==> config.mk <==
export PLATFORM = ihp-sg13g2
export DESIGN_NAME = prbs10_period_meas
export DESIGN_NICKNAME = d
export VERILOG_FILES = /design/src/rtl/prbs10_pkg.sv /design/src/rtl/prbs10_period_meas.sv
export SDC_FILE = /design/constraint.sdc
export NUM_CORES = 1
export LEC_CHECK = 0
export ABC_AREA = 0
export BUFFER_PORTS_ARGS = -buffer_cell sg13g2_buf_2
export CAP_MARGIN = 20
export CORE_MARGIN = 20
export CORE_UTILIZATION = 41
export CTS_CLUSTER_DIAMETER = 50
export DETAILED_ROUTE_END_ITERATION = 10
export GPL_ROUTABILITY_DRIVEN = 0
export HOLD_SLACK_MARGIN = 0.1
export PLACE_DENSITY = 0.66
export REMOVE_ABC_BUFFERS = 1
export SKIP_LAST_GASP = 1
export SLEW_MARGIN = 20
export SYNTH_ARGS = -nofsm -noshare
export SYNTH_HDL_FRONTEND = slang
export SYNTH_SLANG_ARGS = --single-unit
==> constraint.sdc <==
create_clock -name clk -period 1.7 [get_ports clk]
set_clock_uncertainty 0.05 [all_clocks]
set_input_delay 0.085 -clock clk [delete_from_list [all_inputs] [get_ports clk]]
set_output_delay 0.085 -clock clk [all_outputs]
set_load 0.1 [all_outputs]
==> src/rtl/prbs10_pkg.sv <==
// Shared definitions for the PRBS10 (x^10+x^7+1) checker: taps, period, state encoding, next-word function.
package prbs10_pkg;

    localparam int TAP_HI        = 9;
    localparam int TAP_LO        = 6;
    localparam int PRBS10_PERIOD = 1023;

    typedef enum logic {
        SEARCH = 1'b0,
        LOCKED = 1'b1
    } chk_state_t;

    function automatic logic [9:0] nxt(input logic [9:0] d);
        return {d[8:0], d[TAP_HI] ^ d[TAP_LO]};
    endfunction

endpackage

==> src/rtl/prbs10_period_meas.sv <==
// Measures the PRBS10 period in valid samples between consecutive 10'd1 markers while locked.
// Latency: period_o / period_vld_o update one cycle after the closing marker sample.
module prbs10_period_meas
    import prbs10_pkg::*;
(
    input  logic        clk,
    input  logic        rst,
    input  logic        locked,
    input  logic        en,
    input  logic [9:0]  data,
    output logic [10:0] period_o,
    output logic        period_vld_o
);

    // Wide enough to hold twice the nominal period before saturating.
    localparam int PW = $clog2(PRBS10_PERIOD + 1) + 1;

    logic [PW-1:0] cnt_q;
    logic          seen_q;

    always_ff @(posedge clk or posedge rst) begin
        if (rst) begin
            cnt_q        <= '0;
            seen_q       <= 1'b0;
            period_o     <= '0;
            period_vld_o <= 1'b0;
        end else begin
            period_vld_o <= 1'b0;
            if (!locked) begin
                cnt_q  <= '0;
                seen_q <= 1'b0;
            end else if (en) begin
                if (data == 10'd1) begin
                    // Count includes the marker itself, so markers 1023 samples apart read 1023.
                    if (seen_q) begin
                        period_o     <= cnt_q;
                        period_vld_o <= 1'b1;
                    end
                    seen_q <= 1'b1;
                    cnt_q  <= PW'(1);
                end else if (cnt_q != '1) begin
                    cnt_q <= cnt_q + PW'(1);
                end
            end
        end
    end

endmodule

==> results.cfg, run 1 <==
[logic_synthesis]
yosysMostFrequentCell = dfrbpq_1
yosys_warnings = 1
synthTopCellsByArea = dfrbpq_1 55%, mux2_1 9.3%, and2_1 3.4%, nand4_1 3.0%, a21oi_1 3.0%
avgSynthCellArea_um2 = 19.1
synth_top_area_cell = dfrbpq_1
synth_flop_cell = dfrbpq_1
synthDominantCellAreaShare_pct = 54.9
synthCells = 112
yosysSeqAreaShare_pct = 54.9
netlist_area_mm2 = 0.00214
synth-seq-cells = 24
ys_types = 25
synth_commonest_cells = 24 x dfrbpq_1, 11 x mux2_1, 8 x and2_1

[route]
dr_total_vias = 963
drcViolationCount = 0
drtIter0Drc = 61
detail_route.vias_per_cell = 6.55
antenna_left = 0
dr.pass1.iters = 4
wl_per_cell_um = 26.4
routed_wl_mm = 3.88

[worst_setup_path]
worst_r2r_endpoint = cnt_q[2]$_DFFE_PP0P_
arrival_ns = 1.35
startpoint_type = flop
cp-end-kind = flop
reg2reg_slack_ns = 0.37
rr_worst_depth = 4
r2r-start = cnt_q[2]$_DFFE_PP0P_
crit_type = reg -> reg
cp.required_ns = 1.71
cp_max_fo = 6

[die]
core_area_mm2 = 0.00490
die-width_um = 112
ios = 26
std_cell_rows = 18
fp.dieArea_mm2 = 0.0126
die_y_um = 112
taps = 0
initial_core_util_pct = 43.7

[clocking]
cts_buffers = 5
cts_tree = done
clockBufferDepth = 2
cts_root_buffer = buf_4
cts.sinks = 24
clk_pin_slew_ns = 0.04
cts_resized = 0
htreeDepth = 2
clock_latency_ns = 0.18

[power_and_ir_drop]
seqPwrFrac_pct = 74.9
p_total_w = 0.00103
pwr_density_cell_mw_per_mm2 = 417
p_sw_w = 0.000138
p_leak_nw = 164
clock_power_share_pct = 21.1
p_int_w = 0.000894
combPwrFrac_pct = 3.9
ir_worst_vdd_mv = 1.98
swShare_pct = 13.4

[global_route]
grt_max_degree = 9
groute.usage.overall_pct = 4.50
grt_pass1_vias = 937
grt_pass1_wl_mm = 6.20
grt_remaining_overflow = 0
grt_antenna_before_repair = 0

[sta]
drv_fanout = 0
setup_viol_count_final = 0
final.setup.tns_ns = 0
min_period_ns = 1.33
tightest_slew_ns = 0.321
max_slew_margin_pct = 87.2
hold_violations = 0
post-route-period-util_pct = 78.3
rsz0062_at_grt = false
max_clock_freq_mhz = 751
slew_viol_final = 0

[placement]
port_buffers = 25
hpwlAfterDp_mm = 3.13
postPlaceCellArea_mm2 = 0.00237

[layout]
final_nets = 163
drive_gt1_share_pct = 21.8
final_cell_area_mm2 = 0.00248
area_growth_pct = 15.7
insertedDiodeCount = 0
nFillCells = 282

[outcome]
status = finished, final reports clean

[hold_path]
min_path_type = in -> async

[run]
maxCapViolCount = 0
## per-stage QoR
stage | utilization, % | hold WS [ns] | std cells | setup slack (ns)
finish | 50.6 | 0.193 | 147 | 0.369
floorplan | - | 0.106 | 108 | 0.523
global route | 50.6 | 0.210 | 147 | 0.273
CTS | 50.6 | 0.199 | 147 | 0.364
global placement | 48.4 | 0.228 | 140 | 0.318
detailed placement | 48.4 | 0.227 | 140 | 0.268
## kinds of logic after synthesis
group | Yosys count | synth area share (%)
flip-flops | 24 | 54.9
AND/OR/NAND/NOR | 48 | 22.9
multiplexers | 11 | 9.31
buffers and inverters | 10 | 3.73
AO/OA/AOI/OAI | 19 | 9.23
## area by class of cell
type	count	area (um^2)	area share, %
timing repair buffer	34	310	12.5
sequential	24	1180	47.4
inverter	6	32.7	1.32
clock buffer	5	72.6	2.93
multi-input combinational	78	887	35.8
## worst max-delay path, cell delays in order (launching register included)
cell and delay [ns]:
dfrbpq_1 0.26, and4_1 0.26, nand4_1 0.32, a221oi_1 0.21, nand3b_1 0.11
## worst max path at each step
stage / cells past startpoint / from / slack [ns] / endpoint
after floorplan: 4 / data[8] / 0.52 / period_o[0]$_DFFE_PP0P_
after global placement: 6 / data[8] / 0.32 / period_o[8]$_DFFE_PP0P_
after detailed placement: 6 / data[8] / 0.27 / period_o[7]$_DFFE_PP0P_
after CTS: 4 / cnt_q[2]$_DFFE_PP0P_ / 0.36 / cnt_q[2]$_DFFE_PP0P_
after global routing: 4 / cnt_q[2]$_DFFE_PP0P_ / 0.27 / cnt_q[2]$_DFFE_PP0P_
final: 4 / cnt_q[2]$_DFFE_PP0P_ / 0.37 / cnt_q[2]$_DFFE_PP0P_
## metal layers
layer,track usage [%],routed length (um),vias up
Metal5,0,0,-
Metal1,-,-,505
Metal4,0,50,0
Metal2,12.7,2310,442
Metal3,6.20,1520,16
## state kept, by name, summed over array words and instances (netlist names)
name	count
period_vld_o	1
cnt_q	11
seen_q	1
period_o	11
## layout by cell type (no fill, tap or decap), types with 2 or more instances in the layout
cell	instances
buf_4	5
nor3_1	6
nand3_1	4
nand2b_1	2
a221oi_1	4
dfrbpq_1	24
and4_1	4
buf_1	7
and2_1	8
nor2b_1	2
o21ai_1	7
and3_1	2
nand4_1	6
nand2_1	4
inv_1	6
buf_2	25
a21oi_1	7
nand3b_1	2
mux2_1	11
nor2_1	4
dlygate4sd3_1	2
## power by group through the flow
stage | clock network, W | logic, W | registers [W]
after floorplan | 0 | 0.0000167 | 0.000781
after global placement | 0 | 0.0000364 | 0.000783
after detailed placement | 0 | 0.0000381 | 0.000783
after CTS | 0.000224 | 0.0000407 | 0.000773
after global routing | 0.000243 | 0.0000448 | 0.000773
final | 0.000218 | 0.0000406 | 0.000773
## what timing repair did
| item | 4_1_cts | 5_1_grt |
|---|---|---|
| hold buffers | 2 | 0 |
| setup buffers | 0 | 0 |
| hold endpoints to repair | 3 | 0 |
No activity file was read; power rests on OpenSTA's default activity.
==> run 2: changes to the inputs <==
--- a/config.mk
+++ b/config.mk
@@ -14,7 +14,7 @@
 export DETAILED_ROUTE_END_ITERATION = 10
 export GPL_ROUTABILITY_DRIVEN = 0
 export HOLD_SLACK_MARGIN = 0.1
-export PLACE_DENSITY = 0.66
+export PLACE_DENSITY = 0.69
 export REMOVE_ABC_BUFFERS = 1
 export SKIP_LAST_GASP = 1
 export SLEW_MARGIN = 20
==> constraint.sdc (replaced) <==
create_clock -name clk -period 1.21 [get_ports clk]
set_clock_uncertainty 0.05 [all_clocks]
set_input_delay 0.0605 -clock clk [delete_from_list [all_inputs] [get_ports clk]]
set_output_delay 0.0605 -clock clk [all_outputs]
set_load 0.1 [all_outputs]
==> results.cfg, run 2 (same netlist as run 1, synthesis figures left out) <==
[outcome]
status = finished, final reports clean

[route]
drcViolationCount = 0
dr.pass1.iters = 4
routed_wl_mm = 3.94
wl_per_cell_um = 25.2
detail_route.vias_per_cell = 6.38
drtIter0Drc = 64
dr_total_vias = 995
antenna_left = 0

[layout]
area_growth_pct = 19.1
nFillCells = 289
final_cell_mix = 25 x buf_2, 24 x dfrbpq_1, 16 x buf_1, 11 x mux2_1, 8 x and2_1
final_nets = 172
drive_gt1_share_pct = 21.2
multi_input_area_um2 = 887
insertedDiodeCount = 0
regArea_mm2 = 0.00118
final_cell_count_no_fill = 156
largestRegisters = cnt_q (11), period_o (11)
final_common_cell = buf_2

[clocking]
cts_buffers = 5
clk_pin_slew_ns = 0.04
postCtsSetupRepairBufs = 0
clockBufferDepth = 2
cts_root_buffer = buf_4
cts.sinks = 24
htreeDepth = 2
clock_latency_ns = 0.19
cts_tree = done

[worst_setup_path]
startpoint = cnt_q[3]$_DFFE_PP0P_
crit_type = reg -> reg
startpoint_type = flop
cp_max_fo = 6
reg2reg_slack_ns = 0.08
endpoint = cnt_q[2]$_DFFE_PP0P_
worst_r2r_endpoint = cnt_q[2]$_DFFE_PP0P_
cp.required_ns = 1.23
arrival_ns = 1.15
r2r-start = cnt_q[3]$_DFFE_PP0P_
rr_worst_depth = 5
cp-end-kind = flop

[run]
maxCapViolCount = 0

[sta]
max_slew_margin_pct = 90.9
slew_viol_final = 0
holdWs_ns = 0.113
hold_violations = 0
rsz0062_at_grt = false
final.setup.tns_ns = 0
max_clock_freq_mhz = 888
fin_ws_ns = 0.0834
post-route-period-util_pct = 93.1
tightest_slew_ns = 0.227
drv_fanout = 0
min_period_ns = 1.13
setup_viol_count_final = 0

[die]
core_area_mm2 = 0.00490
initial_core_util_pct = 43.7
std_cell_rows = 18
die_y_um = 112
taps = 0
ios = 26
fp.dieArea_mm2 = 0.0126
die-width_um = 112

[hold_path]
min_path_type = in -> reg

[placement]
place_inst = 150
port_buffers = 25
hpwlAfterDp_mm = 3.17
place_ws_ns = 0.0567

[global_route]
groute.usage.overall_pct = 4.69
grt_max_degree = 9
grt_antenna_before_repair = 0
grt_pass1_wl_mm = 6.47
grt_pass1_vias = 1018
grt_remaining_overflow = 0

[power_and_ir_drop]
pwr_density_cell_mw_per_mm2 = 568
p_leak_nw = 157
p_total_w = 0.00145
ir_worst_vdd_mv = 3.49
-- run 2: through the flow --
stage	instance area (um^2)	utilization (%)
CTS	2550	52.1
global route	2550	52.1
global placement	2460	50.3
detailed placement	2460	50.3
floorplan	2100	-
finish	2550	52.1
-- run 2: how the worst min path moves through the flow --
stage          startpoint              endpoint  slack [ns]  depth (start not counted)
2_1_floorplan          en  cnt_q[6]$_DFFE_PP0P_        0.08                          1
3_3_place_gp           en  cnt_q[9]$_DFFE_PP0P_        0.23                          2
3_5_place_dp           en  cnt_q[9]$_DFFE_PP0P_        0.24                          2
4_1_cts            locked  cnt_q[1]$_DFFE_PP0P_        0.11                          4
5_1_grt            locked  cnt_q[1]$_DFFE_PP0P_        0.13                          4
6_report           locked  cnt_q[1]$_DFFE_PP0P_        0.11                          4
-- run 2: area by class of cell --
type | instances | area share [%]
clock buffers | 5 | 2.84
inverters | 6 | 1.28
multi-input cells | 78 | 34.8
flip-flops and latches | 24 | 46.1
repair buffers | 43 | 15.0
-- run 2: power by group --
part	internal, W	switching [W]	total [W]
sequential	0.00108	0.00000183	0.00108
clock	0.000152	0.000151	0.000303
combinational	0.0000263	0.0000380	0.0000643
-- run 2: timing repair --
action	4_1_cts	5_1_grt
gates resized for setup	0	0
hold buffers	1	0
setup endpoints to repair	0	0
endpoints found under the hold margin	2	0
-- run 2: worst max-delay path, stage by stage (launching register included) --
cell	delay (ns)
dfrbpq_1	0.22
and4_1	0.22
nand4_1	0.11
buf_1	0.14
a221oi_1	0.16
nand3b_1	0.10
-- run 2: routing by layer --
metal   GRT usage, %  wire, um  up-vias
Metal4             0       100        0
Metal1             -         -      520
Metal3          6.00      1500       30
Metal5             0         0        -
Metal2          13.8      2340      445
==> run 3: changes to the inputs <==
--- a/config.mk
+++ b/config.mk
@@ -15,7 +15,6 @@
 export GPL_ROUTABILITY_DRIVEN = 0
 export HOLD_SLACK_MARGIN = 0.1
 export PLACE_DENSITY = 0.69
-export REMOVE_ABC_BUFFERS = 1
 export SKIP_LAST_GASP = 1
 export SLEW_MARGIN = 20
 export SYNTH_ARGS = -nofsm -noshare
==> results.cfg, run 3 (same netlist as run 1, synthesis figures left out) <==
[sta]
slew_viol_final = 0
drv_fanout = 0
max_slew_margin_pct = 88.7
post-route-period-util_pct = 93.1
min_period_ns = 1.13
tightest_slew_ns = 0.284
max_clock_freq_mhz = 888
setup_viol_count_final = 0
rsz0062_at_grt = false
hold_violations = 0
final.setup.tns_ns = 0

[route]
dr_total_vias = 970
drtIter0Drc = 46
detail_route.vias_per_cell = 6.14
wl_metal3_mm = 1.53
drt-metal2-wl_mm = 2.17
wl_metal4_um = 57
dr.pass1.iters = 4
wl_per_cell_um = 23.8
drcViolationCount = 0
antenna_left = 0
routed_wl_mm = 3.76

[worst_setup_path]
crit_chain = and4_1, nand4_1, buf_1, a221oi_1, nand3b_1
worstPathBufferInverterCount = 1
startpoint_type = flop
cp.required_ns = 1.23
arrival_ns = 1.14
cp_max_fo = 6
critical_path.top_delay_family = simple AND/OR/NAND/NOR gates
cp-end-kind = flop
critPathSlowestCell = dfrbpq_1
critPathMaxStageDelay_ns = 0.22
crit_type = reg -> reg

[die]
taps = 0
die-width_um = 112
die_y_um = 112
ios = 26
initial_core_util_pct = 43.7
std_cell_rows = 18
core_area_mm2 = 0.00490
fp.dieArea_mm2 = 0.0126

[power_and_ir_drop]
p_total_w = 0.00145
pwr_density_cell_mw_per_mm2 = 562
ir_worst_vdd_mv = 2.79
p_leak_nw = 157

[run]
maxCapViolCount = 0

[global_route]
grt_antenna_before_repair = 0
grt_pass1_vias = 964
grt_max_degree = 9
busiest_layer = Metal2
gr-usage-metal3_pct = 5.91
grt_pass1_wl_mm = 6.11
grt_remaining_overflow = 0
groute.usage.overall_pct = 4.43
grtUsagemetal2_pct = 12.8
gr-usage-metal4_pct = 0

[clocking]
cts_tree = done
clock_latency_ns = 0.19
cts_resized = 0
cts.sinks = 24
postCtsSetupRepairBufs = 0
clockBufferDepth = 2
cts_buffers = 5
htreeDepth = 2
cts_root_buffer = buf_4
clk_pin_slew_ns = 0.04
hold_buffers = 3

[layout]
final_cell_mix = 25 x buf_2, 24 x dfrbpq_1, 16 x buf_1, 11 x mux2_1, 8 x and2_1
multi_input_area_um2 = 887
drive_gt1_share_pct = 20.9
insertedDiodeCount = 0
nFillCells = 275
final_nets = 174
largestRegisters = cnt_q (11), period_o (11)
area_growth_pct = 20.6
final_common_cell = buf_2
regArea_mm2 = 0.00118

[hold_path]
min_path_type = in -> reg

[logic_synthesis]
mappedNetlistNets = 126

[outcome]
status = finished, final reports clean

[placement]
hpwlAfterDp_mm = 2.98
port_buffers = 25
run 3: cell types whose count changed in the layout (fill, tap and decap cells not counted):
cell / delta
dlygate4sd3_1: +2
run 3: worst paths after layout:
check | cells after the start | from | slack [ns] | end
worst max-delay path | 5 | cnt_q[3]$_DFFE_PP0P_ | 0.08 | cnt_q[2]$_DFFE_PP0P_
worst min-delay path | 5 | data[4] | 0.24 | period_vld_o$_DFF_PP0_
worst max register to register | 5 | cnt_q[3]$_DFFE_PP0P_ | 0.08 | cnt_q[2]$_DFFE_PP0P_
worst min register to register | 2 | seen_q$_DFFE_PP0P_ | 0.26 | seen_q$_DFFE_PP0P_
max in group asynchronous | 4 | rst | 0.33 | period_o[8]$_DFFE_PP0P_
min in group asynchronous | 3 | rst | 0.49 | cnt_q[0]$_DFFE_PP0P_
run 3: report_power, final:
group / internal (W) / switching (W) / total [W]
Combinational: 0.0000295 / 0.0000382 / 0.0000677
Sequential: 0.00108 / 0.00000215 / 0.00108
Clock: 0.000152 / 0.000152 / 0.000304
Total: 0.00126 / 0.000192 / 0.00145
run 3: cell type report:
type / instances / area share, %
clock buffer: 5 / 2.81
sequential: 24 / 45.5
multi-input combinational: 78 / 34.3
timing repair buffer: 45 / 16.1
inverter: 6 / 1.26
run 3: tightest hold or removal path: cells and delay by family:
| kind | cells | cell delay, ns |
|---|---|---|
| simple gates | 3 | 0.24 |
| buf+inv | 2 | 0.15 |
run 3: metrics by stage:
step	utilization [%]	hold slack, ns	area [um^2]	setup WS [ns]	instances
after floorplan	-	0.170	2140	0.101	112
after detailed placement	50.3	0.209	2460	0.0330	150
after global placement	50.3	0.203	2460	0.0613	150
after CTS	52.7	0.232	2580	0.0934	158
final	52.7	0.236	2580	0.0841	158
after global routing	52.7	0.250	2580	0.00646	158
run 3: routing by layer:
| metal | share of wire (%) | vias up |
|---|---|---|
| Metal5 | 0 | - |
| Metal4 | 1.5 | 0 |
| Metal3 | 41 | 11 |
| Metal2 | 58 | 434 |
| Metal1 | - | 525 |
